**config.mk**
```make
export PLATFORM = ihp-sg13g2
export DESIGN_NAME = pipelined_add_sub
export DESIGN_NICKNAME = d
export VERILOG_FILES = /design/src/rtl/adder_pkg.sv /design/src/rtl/adder_slice.sv /design/src/rtl/full_adder.sv /design/src/rtl/pipelined_add_sub.sv
export SDC_FILE = /design/constraint.sdc
export NUM_CORES = 1
export LEC_CHECK = 0
export ABC_CLOCK_PERIOD_IN_PS = 1800
export BUFFER_PORTS_ARGS = -buffer_cell sg13g2_buf_2
export CAP_MARGIN = 0
export CORE_MARGIN = 24
export CORE_UTILIZATION = 45
export DETAILED_ROUTE_END_ITERATION = 6
export GPL_TIMING_DRIVEN = 0
export SYNTH_ARGS = -nofsm -noshare
export SYNTH_HDL_FRONTEND = slang
export SYNTH_SLANG_ARGS = --single-unit
```
**constraint.sdc**
```tcl
create_clock -name clk -period 1.8 [get_ports clk]
set_input_delay 0.09 -clock clk [delete_from_list [all_inputs] [get_ports clk]]
set_output_delay 0.09 -clock clk [all_outputs]
set_load 0.01 [all_outputs]
```
**src/rtl/adder_pkg.sv**
```systemverilog
// -----------------------------------------------------------------------------
// adder_pkg
// Shared definitions for the pipelined adder/subtractor family.
//   MODE_ADD / MODE_SUB : encoding of the 'sub' mode input.
//   cfg_is_legal()      : checks that WIDTH splits evenly into STAGES slices.
// -----------------------------------------------------------------------------
package adder_pkg;

    localparam logic MODE_ADD = 1'b0;
    localparam logic MODE_SUB = 1'b1;

    // True when the operand width divides into at least one equal slice.
    // The && short-circuits, so the modulo is never evaluated with stages = 0.
    function automatic bit cfg_is_legal(input int width, input int stages);
        return (stages >= 1) && (width >= stages) && ((width % stages) == 0);
    endfunction

endpackage

```
**src/rtl/adder_slice.sv**
```systemverilog
// -----------------------------------------------------------------------------
// adder_slice
// Combinational W-bit ripple-carry adder built from full_adder cells.
//   a, b    : W-bit slice operands (b already conditioned for subtraction)
//   cin     : carry into bit 0
//   sum     : W-bit slice result
//   cout    : carry out of the slice MSB
//   msb_cin : carry into the slice MSB, used for signed-overflow detection
// -----------------------------------------------------------------------------
module adder_slice #(
    parameter int W = 8
) (
    input  logic [W-1:0] a,
    input  logic [W-1:0] b,
    input  logic         cin,
    output logic [W-1:0] sum,
    output logic         cout,
    output logic         msb_cin
);

    logic [W:0] carry;

    assign carry[0] = cin;

    for (genvar i = 0; i < W; i++) begin : g_bit
        full_adder u_fa (
            .a  (a[i]),
            .b  (b[i]),
            .ci (carry[i]),
            .s  (sum[i]),
            .co (carry[i+1])
        );
    end

    assign cout    = carry[W];
    assign msb_cin = carry[W-1];

endmodule

```
**src/rtl/full_adder.sv**
```systemverilog
// -----------------------------------------------------------------------------
// full_adder
// One-bit full adder.
//   a, b : addend bits
//   ci   : carry in
//   s    : sum bit
//   co   : carry out
// -----------------------------------------------------------------------------
module full_adder (
    input  logic a,
    input  logic b,
    input  logic ci,
    output logic s,
    output logic co
);

    assign s  = a ^ b ^ ci;
    assign co = (a & b) | (ci & (a ^ b));

endmodule

```
**src/rtl/pipelined_add_sub.sv**
```systemverilog
// -----------------------------------------------------------------------------
// pipelined_add_sub
// WIDTH-bit adder/subtractor split into STAGES equal slices, one slice per
// pipeline stage, with a valid/ready handshake on both sides.
//   clk, rst  : clock and synchronous active-high reset
//   in_valid  : operands a, b and mode sub are valid this cycle
//   in_ready  : block accepts operands this cycle (= pipeline advance)
//   a, b      : WIDTH-bit operands
//   sub       : 0 = a + b, 1 = a - b
//   out_valid : s, c_out, ovf hold a result
//   out_ready : consumer takes the result this cycle
//   s         : result modulo 2^WIDTH
//   c_out     : raw carry out of the MSB (in subtract mode 1 = no borrow)
//   ovf       : two's-complement signed overflow
//
// Stage k register layout:
//   word_q[k] : slices 0..k hold finished result bits, slices above hold the
//               still-unprocessed bits of operand A (skew and deskew in one word)
//   bop_q[k]  : operand B as accepted; only slices above k are still needed
//   c_q[k]    : carry out of slice k, feeding slice k+1 next cycle
//   sub_q[k]  : mode bit travelling with the operation
//   v_q[k]    : stage holds a live operation
// A single global advance (no consumer stall) moves every stage at once, so
// an accepted operation appears at the output exactly STAGES cycles later.
// -----------------------------------------------------------------------------
module pipelined_add_sub
    import adder_pkg::*;
#(
    parameter int WIDTH  = 32,
    parameter int STAGES = 4
) (
    input  logic             clk,
    input  logic             rst,
    input  logic             in_valid,
    output logic             in_ready,
    input  logic [WIDTH-1:0] a,
    input  logic [WIDTH-1:0] b,
    input  logic             sub,
    output logic             out_valid,
    input  logic             out_ready,
    output logic [WIDTH-1:0] s,
    output logic             c_out,
    output logic             ovf
);

    localparam int W    = (STAGES > 0) ? WIDTH / STAGES : 1;
    localparam int LAST = STAGES - 1;

    if (!cfg_is_legal(WIDTH, STAGES)) begin : g_bad_cfg
        $error("pipelined_add_sub: WIDTH must be a positive multiple of STAGES");
    end

    // Pipeline state
    logic                             adv;
    logic [STAGES-1:0]                v_q;
    logic [STAGES-1:0]                sub_q;
    logic [STAGES-1:0]                c_q;
    logic [STAGES-1:0][WIDTH-1:0]     word_q;
    logic [STAGES-1:0][WIDTH-1:0]     bop_q;
    logic                             ovf_q;

    // Per-stage inputs (from the previous stage, or the ports for stage 0)
    logic [STAGES-1:0]                v_in;
    logic [STAGES-1:0]                sub_in;
    logic [STAGES-1:0]                c_in;
    logic [STAGES-1:0][WIDTH-1:0]     word_in;
    logic [STAGES-1:0][WIDTH-1:0]     bop_in;

    // Per-stage combinational results
    logic [STAGES-1:0][WIDTH-1:0]     word_d;
    logic [STAGES-1:0][W-1:0]         sum;
    logic [STAGES-1:0]                cout;
    logic [STAGES-1:0]                msb_cin;

    // The whole pipeline moves unless a finished result is waiting unconsumed.
    assign adv      = !v_q[LAST] || out_ready;
    assign in_ready = adv;

    for (genvar k = 0; k < STAGES; k++) begin : g_stage
        logic [W-1:0] b_slice;

        if (k == 0) begin : g_head
            // Carry-in of the first slice is the mode bit: a - b = a + ~b + 1.
            assign v_in[k]    = in_valid;
            assign sub_in[k]  = sub;
            assign c_in[k]    = (sub == MODE_SUB);
            assign word_in[k] = a;
            assign bop_in[k]  = b;
        end else begin : g_body
            assign v_in[k]    = v_q[k-1];
            assign sub_in[k]  = sub_q[k-1];
            assign c_in[k]    = c_q[k-1];
            assign word_in[k] = word_q[k-1];
            assign bop_in[k]  = bop_q[k-1];
        end

        // Each stage conditions its own B slice with the mode bit that
        // travels alongside the operation, so mixed add/sub streams work.
        assign b_slice = bop_in[k][k*W +: W] ^ {W{sub_in[k] == MODE_SUB}};

        adder_slice #(
            .W (W)
        ) u_slice (
            .a       (word_in[k][k*W +: W]),
            .b       (b_slice),
            .cin     (c_in[k]),
            .sum     (sum[k]),
            .cout    (cout[k]),
            .msb_cin (msb_cin[k])
        );

        // Replace slice k (operand A) with its sum; all other slices pass.
        for (genvar j = 0; j < STAGES; j++) begin : g_merge
            if (j == k) begin : g_sum
                assign word_d[k][j*W +: W] = sum[k];
            end else begin : g_pass
                assign word_d[k][j*W +: W] = word_in[k][j*W +: W];
            end
        end
    end

    // NOTE: sequential state uses non-blocking assignments so every stage
    // samples its predecessor's pre-edge value; blocking here would collapse
    // the pipeline into a single cycle.
    // NOTE: only the valid bits and the output-facing registers are reset;
    // the remaining data registers are don't-care while their valid is 0.
    always_ff @(posedge clk) begin
        if (rst) begin
            v_q          <= '0;
            word_q[LAST] <= '0;
            c_q[LAST]    <= 1'b0;
            ovf_q        <= 1'b0;
        end else if (adv) begin
            v_q    <= v_in;
            sub_q  <= sub_in;
            c_q    <= cout;
            word_q <= word_d;
            bop_q  <= bop_in;
            // Signed overflow: carry into the MSB differs from carry out.
            ovf_q  <= msb_cin[LAST] ^ cout[LAST];
        end
    end

    assign out_valid = v_q[LAST];
    assign s         = word_q[LAST];
    assign c_out     = c_q[LAST];
    assign ovf       = ovf_q;

    // The last stage's B copy and mode bit, and the intermediate MSB carries,
    // have no consumer; fold them into one sink so they are not left dangling.
    logic unused_tail;
    assign unused_tail = ^{bop_q[LAST], sub_q[LAST], msb_cin};

endmodule

```
== Yosys cells after proc, flatten, opt, wreduce, memory -nomap -nowiden ==
Index checks and enable logic that the tools add are counted.
Operators by class
  bitwise operators: 166
  reduce and logical (&&, ||, !) cells: 3
Operators with widths (number)
  bitwise XOR 1 bit: 65
  bitwise AND 1 bit: 64
  OR 1 bit: 32
  bitwise XOR 8 bit: 4
  AND reduction 2 bit: 1
  logical NOT 1 bit: 1
  logical OR 1 bit: 1
  NOT 1 bit: 1
Storage, ports and cells
  bits in registers: 236
  output and inout bits: 36
  word-level logic and storage cells: 181

== Longest topological paths before layout ==
Gate-level depths: netlist of run 1.
  depth after elaboration: 19
  mapped depth: 13
  depth with buffers taken out: 9

== Cells and area by module ==
A second synthesis of run 1 with hierarchy kept.
Unflattened totals
  cells, all modules: 681
  area, all modules: 15545.8 sq um
By module, submodules not included
  pipelined_add_sub: instances 1, cells each 521, area an instance 13862.0 sq um, seq. area each 9209.9 sq um
  full_adder: instances 32, cells each 5, area an instance 52.6 sq um, seq. area each 0.0 sq um

== Worst setup path after synthesis of run 1 ==
OpenSTA, ideal clock, no wires.
  path type: input-to-reg
  start: input sub
  end: register word_q (netlist bit word_d[39])
  library setup time: 0.126 ns
  data arrival time: 1.447 ns
  setup slack: 0.227 ns
  stages: 12
  cells stage by stage: buf_8 or2_2 a21oi_1 or4_1 buf_4 or4_1 a221oi_1 buf_4 o21ai_1 a221oi_1 xnor2_1 o21ai_1
On the way
  cells in the longest elaborated chain, start to end: 17
Ends and longest elaborated chain
  start, declared: line pipelined_add_sub.sv:38  | input logic sub,
  bitwise XOR 8 bit: line pipelined_add_sub.sv:99  | assign b_slice = bop_in[k][k*W +: W] ^ {W{sub_in[k] == MODE_SUB}};
  bitwise XOR 1 bit: line full_adder.sv:18  | assign co = (a & b) | (ci & (a ^ b));
  bitwise AND 1 bit: line full_adder.sv:18
  OR 1 bit: line full_adder.sv:18
  bitwise AND 1 bit: line full_adder.sv:18
  OR 1 bit: line full_adder.sv:18
  bitwise AND 1 bit: line full_adder.sv:18
  OR 1 bit: line full_adder.sv:18
  bitwise AND 1 bit: line full_adder.sv:18
  OR 1 bit: line full_adder.sv:18
  bitwise AND 1 bit: line full_adder.sv:18
  OR 1 bit: line full_adder.sv:18
  bitwise AND 1 bit: line full_adder.sv:18
  OR 1 bit: line full_adder.sv:18
  bitwise AND 1 bit: line full_adder.sv:18
  OR 1 bit: line full_adder.sv:18
  bitwise XOR 1 bit (*): line full_adder.sv:17  | assign s = a ^ b ^ ci;
  end signal, assigned: line pipelined_add_sub.sv:137  | word_q <= word_d;
  end, declared: line pipelined_add_sub.sv:58  | logic [STAGES-1:0][WIDTH-1:0] word_q;
Mark *: on every way between the ends. The rest lies on a longest branch, timed or not.
A chain may end at the register's enable or synchronous reset.

== Worst setup path after layout of run 1 ==
  start: input b[0]
  end: register word_q (netlist bit word_d[39])
On the way
  cells in the longest elaborated chain, start to end: 17
Ends and longest elaborated chain
  start, declared: line pipelined_add_sub.sv:37  | input logic [WIDTH-1:0] b,
  bitwise XOR 8 bit (*): line pipelined_add_sub.sv:99
  bitwise XOR 1 bit: line full_adder.sv:18
  bitwise AND 1 bit: line full_adder.sv:18
  OR 1 bit (*): line full_adder.sv:18
  bitwise AND 1 bit (*): line full_adder.sv:18
  OR 1 bit (*): line full_adder.sv:18
  bitwise AND 1 bit (*): line full_adder.sv:18
  OR 1 bit (*): line full_adder.sv:18
  bitwise AND 1 bit (*): line full_adder.sv:18
  OR 1 bit (*): line full_adder.sv:18
  bitwise AND 1 bit (*): line full_adder.sv:18
  OR 1 bit (*): line full_adder.sv:18
  bitwise AND 1 bit (*): line full_adder.sv:18
  OR 1 bit (*): line full_adder.sv:18
  bitwise AND 1 bit (*): line full_adder.sv:18
  OR 1 bit (*): line full_adder.sv:18
  bitwise XOR 1 bit (*): line full_adder.sv:17
Marked as above.

==> summary.txt, run 1 <==
Timing
  • Fin. max-slew vios: 0
  • Relative slew margins: 86.4%
  • Final Hold Vio Count: 0
  • RSZ-0062 raised after global routing: true
  • Fmax: 581 MHz
  • # setup viols final: 0
  • Tcrit/Tclk final: 95.6%
  • Max-fanout violation count: 1
  • Fin crit period: 1.72 ns
  • Slew @ Worst Pin: 0.340 ns
  • Worst Skew: 0.00995 ns

Global route
  • Total congestion overflow: 0
  • Vias in the first global route: 8128
  • GRT Total Usage: 7.74%
  • Largest net degree at the start of global routing: 17
  • Initial antenna violation count: 0
  • First-pass GRT wire length: 55600 um

Critical path
  • Critical path class: in -> reg
  • Crit path launch type: primary input
  • CP max FO: 7
  • Arrival time at the worst endpoint: 1.96 ns
  • Critical path data required time: 2.04 ns
  • Crit end category: flop

Place
  • HPWL after DPL: 27700 um
  • IO Port Bufs: 92
  • Post-Place Cells: 1345
  • Routability cong.: 0.510

Layout
  • Fill cell count: 2075
  • Fin cells: 1460
  • Multi-input logic area: 7790 um2
  • Net count, final: 1527
  • Layout cell share with drive strength beyond 1: 14.0%
  • Final core utilization: 58.9%
  • Antenna cell count: 0
  • Register area: 9210 um2
  • Synth-to-layout area growth: 28.4%

Pwr
  • PwrDens: 587 nW/um2
  • Leakage power: 1.16 uW
  • VDD IR max: 0.0372 V

CTS
  • Root buffer cell: buf_8
  • CTS tree: built
  • Clock tree buffer depth: 3
  • Clock latency on the worst-skew pair: 0.37 ns
  • Clock-pin slew on the worst setup and hold paths: 0.03 ns
  • Clock tree sinks: 188
  • Inserted Clock Buffers: 49
  • CTS HTree Levels: 5

Synth
  • Proportion of synthesized chip area in sequential cells: 51.2%
  • Synthesis Warnings: 1
  • Share of the synthesized area in the top cell type: 51.2%
  • Largest cells by area after synthesis: dfrbpq_1 (51%), mux2_1 (11%), nand2_1 (5.2%), o21ai_1 (4.3%), a21oi_1 (4.1%)
  • Area leader, netlist: dfrbpq_1
  • Yosys cell types: 33
  • Mapped cell area: 18000 um2
  • Post-Synthesis Cells: 1020
  • Synth Register Bits: 188
  • Syn Area/Cell: 17.6 um2

Status
  • Status: finished with violations
  • Failing checks: fanout limit

Die
  • Core area: 39200 um2
  • Die area: 61500 um2
  • Die width: 248 um
  • Cell row count: 52
  • Chip Height: 248 um
  • Initial Utilization: 45.9%
  • Tap Count: 0
  • # IOs: 105

Detailed routing
  • DRT antenna net count: 0
  • DRT Wirelength: 36000 um
  • Via count: 7931
  • DR DRC count: 0
  • Routed WL per cell: 24.6 um
  • Number of DRC markers in iteration 0: 348
  • Router iterations before antenna repair: 5
  • Via/cell ratio: 5.43

Job
  • Max-cap violations: 0

Hold path
  • Hold Path Class: in -> reg
## final cells by class
| class | instances | share of cell area [%] |
|---|---|---|
| tie cells | 188 | 5.90 |
| flip-flops and latches | 188 | 39.8 |
| clock inverters | 4 | 0.0942 |
| multi-input cells | 708 | 33.7 |
| inverters | 31 | 0.730 |
| plain buffers | 89 | 3.66 |
| repair buffers | 203 | 9.58 |
| clock buffers | 49 | 6.51 |
## per-stage QoR
stage | hold slack (ns) | setup WS (ns) | TNS (ns) | total power, uW | cell area [um2]
floorplan | 0.186 | 0.227 | 0 | 8800 | 19400
global placement | 0.255 | -0.00693 | -0.0357 | 9420 | 20200
detailed placement | 0.254 | -0.397 | -13.23 | 9540 | 20500
CTS | 0.0135 | 0.00997 | 0 | 13600 | 23000
global route | 0.0207 | -0.0316 | -0.0411 | 14100 | 23100
finish | 0.0449 | 0.0794 | 0 | 13600 | 23100
## state kept, by name (all words and copies together), names as in the netlist
| signal | count |
|---|---|
| word_in | 24 |
| s | 32 |
| ovf | 1 |
| sub_q | 3 |
| bop_in | 48 |
| v_q | 4 |
| word_d | 72 |
| c_q | 4 |
## cells in the final DEF, fill, tap and decap left out, types with 19 or more instances in the layout
cell	instances
a21oi_1	78
a22oi_1	19
buf_1	92
buf_2	123
buf_8	40
dfrbpq_1	188
dlygate4sd3_1	53
inv_1	35
mux2_1	114
nand2_1	129
nand2b_1	20
nand3_1	22
nor2_1	48
nor3_1	19
o21ai_1	86
tiehi	188
xnor2_1	50
xor2_1	21
## logic make-up after synthesis
group | Yosys count | synth area share, %
buffers and inverters | 123 | 5.64
other | 1 | 0.0403
DFF | 188 | 51.2
AOI/OAI and AO/OA | 203 | 10.8
muxes | 114 | 11.5
and+or+nand+nor | 320 | 15.1
xor gates and xnor gates | 71 | 5.72
## Yosys cell counts
master,count
and3_1,8
or3_1,9
a221oi_1,7
o21ai_1,86
nand2_2,3
nand3b_1,2
a21o_1,8
nand2b_1,20
mux2_1,114
buf_8,6
buf_1,62
buf_2,17
a21oi_1,82
nor2_1,48
nand2_1,129
a21oi_2,1
inv_1,31
tiehi,1
nor4_1,4
and4_1,3
or4_1,6
and2_1,6
nand3_1,22
nand4_1,4
or2_1,18
a22oi_1,19
buf_4,7
xnor2_1,50
dfrbpq_1,188
nor3_1,19
xor2_1,21
or2_2,1
nor2b_1,18
## layer usage
metal | vias to the layer above | share of wire [%] | GRT usage (%) | wire length (um)
Metal3 | 175 | 42 | 12.1 | 15200
Metal2 | 3461 | 55 | 19.7 | 19700
Metal5 | - | 0.014 | 0 | 5
Metal4 | 2 | 2.9 | 0 | 1030
Metal1 | 4293 | - | - | -
## power by group
group / total [uW] / switching, uW / internal, uW
sequential: 7130 / 330 / 6800
combinational: 2510 / 1260 / 1250
clock: 3930 / 1280 / 2640
## timing repair
item,4_1_cts,5_1_grt
hold buffers,53,0
setup buffers,1,11
setup endpoints to repair,68,66
gates resized for setup,20,22
hold endpoints to repair,52,0
pin swaps,1,14
## critical path, cell delays in order
cell and delay, ns:
dlygate4sd3_1 0.37, buf_8 0.09, or2_1 0.08, a21oi_1 0.06, or4_1 0.21, buf_4 0.09, or4_1 0.18, a221oi_1 0.17
buf_4 0.15, o21ai_1 0.10, a221oi_1 0.18, xnor2_1 0.11, o21ai_1 0.08
## final timing paths
path                     from           end  slack [ns]  depth (start not counted)
hold / removal           a[3]    word_d[35]        0.04                          4
setup / recovery         b[0]    word_d[39]        0.08                         13
hold reg to reg    word_d[89]  word_in[121]        0.28                          2
setup reg to reg  word_in[41]    word_d[78]        0.11                         13
(Power assumes the default switching activity.)
==> inputs of run 2 (changes only) <==
CTS_BUF_LIST = sg13g2_buf_8   (was not set)
GPL_TIMING_DRIVEN = 1   (was 0)
==> run 2 against run 1 <==
Compared with the run above:
- critical path type is now reg -> reg
- the flow still finishes with violations (fanout limit)
- clock skew shrank 0.0042 ns
- cell count down 3.7%
- via count fell by 5.9%
- largest power group unchanged
- wire length decreased by 18%
- clock power decreased by 20%
- die area is the same
- sequential power up 1%
- setup slack improved by 0.029 ns
- maximum frequency is 1.7% higher
==> summary.txt, run 2 (synthesized netlist as in run 1, its figures left out) <==
CTS
  • Inserted Clock Buffers: 49
  • Root buffer cell: buf_8
  • Clock latency on the worst-skew pair: 0.31 ns
  • Clock-pin slew on the worst setup and hold paths: 0.03 ns
  • CTS tree: built
  • CTS HTree Levels: 5
  • Clock tree buffer depth: 3
  • Clock tree sinks: 188

Timing
  • Fmax: 591 MHz
  • # setup viols final: 0
  • Tcrit/Tclk final: 94.0%
  • Fin. max-slew vios: 0
  • Final Hold Vio Count: 0
  • Worst Skew: 0.00576 ns
  • Relative slew margins: 87.6%
  • Post-Route Setup TNS: 0 ns
  • Fin crit period: 1.69 ns
  • Final worst setup slack: 0.108 ns
  • Max-fanout violation count: 1
  • Slew @ Worst Pin: 0.311 ns

Die
  • Tap Count: 0
  • Initial Utilization: 45.9%
  • Chip Height: 248 um
  • Cell row count: 52
  • Die width: 248 um
  • # IOs: 105
  • Die area: 61500 um2
  • Core area: 39200 um2

Global route
  • Total congestion overflow: 0
  • Largest net degree at the start of global routing: 17
  • Initial antenna violation count: 0
  • Vias in the first global route: 7840
  • First-pass GRT wire length: 48400 um
  • GRT Total Usage: 6.50%

Layout
  • Antenna cell count: 0
  • Max reg flops: 72
  • Synth-to-layout area growth: 23.2%
  • Commonest cells after routing, fill and taps aside: dfrbpq_1 (188), tiehi (188), nand2_1 (129)
  • Net count, final: 1473
  • Layout cell share with drive strength beyond 1: 12.7%
  • Finished Cell Area: 22200 um2

Detailed routing
  • Via count: 7465
  • Number of DRC markers in iteration 0: 310
  • Via/cell ratio: 5.31
  • Routed WL per cell: 21.0 um
  • DRT antenna net count: 0
  • DRT Wirelength: 29500 um
  • Router iterations before antenna repair: 4
  • DR DRC count: 0

Place
  • HPWL after DPL: 22900 um
  • Dpl ws: 0.0393 ns
  • Dpl cell area: 20100 um2
  • IO Port Bufs: 104
  • Routability cong.: 0.509

Critical path
  • Crit path launch type: flop
  • Arrival time at the worst endpoint: 1.88 ns
  • Critical path data required time: 1.99 ns
  • Crit end category: flop
  • CP max FO: 8
  • Critical path class: reg -> reg

Pwr
  • Leakage power: 1.21 uW
  • VDD IR max: 0.0163 V
  • PwrDens: 567 nW/um2

Status
  • Status: finished with violations
  • Failing checks: fanout limit

Job
  • Max-cap violations: 0

Hold path
  • Hold Path Class: in -> reg
[run 2: cell types whose count changed in the layout (fill, tap and decap cells not counted), sizes merged]
cell / before / now
dlygate4sd3: 53 / 50
buf: 288 / 237
[run 2: per-layer routing]
layer / track usage (%) / wire length [um] / share of wire (%)
Metal2: 16.3 / 16300 / 55
Metal5: 0 / 0 / 0
Metal4: 0 / 324 / 1.1
Metal3: 10.3 / 12900 / 44
[run 2: worst paths after layout]
check,from,to,slack [ns],depth (start not counted)
max,sub_q[1],word_d[118],0.11,10
min,a[0],word_d[32],0.05,3
min reg2reg,word_d[33],word_d[33],0.28,2
max reg2reg,sub_q[1],word_d[118],0.11,10
[run 2: report_power, final]
part	total [uW]	internal, uW	switching, uW
Clock	3160	2000	1160
Sequential	7210	6800	414
Combinational	2200	1150	1050
[run 2: area by class of cell]
cell class | instances | area (um2)
sequential | 188 | 9210
multi-input combinational | 708 | 7770
tie | 188 | 1360
timing repair buffer | 238 | 2490
clock buffer | 49 | 1160
inverter | 31 | 169
fill | 2113 | 17100
clock inverter | 4 | 21.8
[run 2: timing repair]
item,CTS,global route
resized for setup,0,2
endpoints found under the setup margin,0,6
setup buffers,0,5
endpoints found under the hold margin,51,0
hold buffers,50,0
[run 2: critical path, stage by stage (launching register included)]
cell      delay (ns)
dfrbpq_1        0.26
nor2b_1         0.17
a22oi_1         0.07
o21ai_1         0.13
buf_1           0.15
nand2_2         0.13
a22oi_1         0.16
or4_1           0.13
nand3_1         0.10
and4_1          0.13
or3_1           0.14
[run 2: through the flow]
step	power, uW	hold slack (ns)	util, %	std cells
global route	13200	0.0332	56.5	1406
CTS	12700	0.0227	56.4	1401
floorplan	8800	0.186	-	1207
finish	12600	0.0496	56.5	1406
detailed placement	9400	0.268	51.3	1298
global placement	9330	0.263	51.3	1297
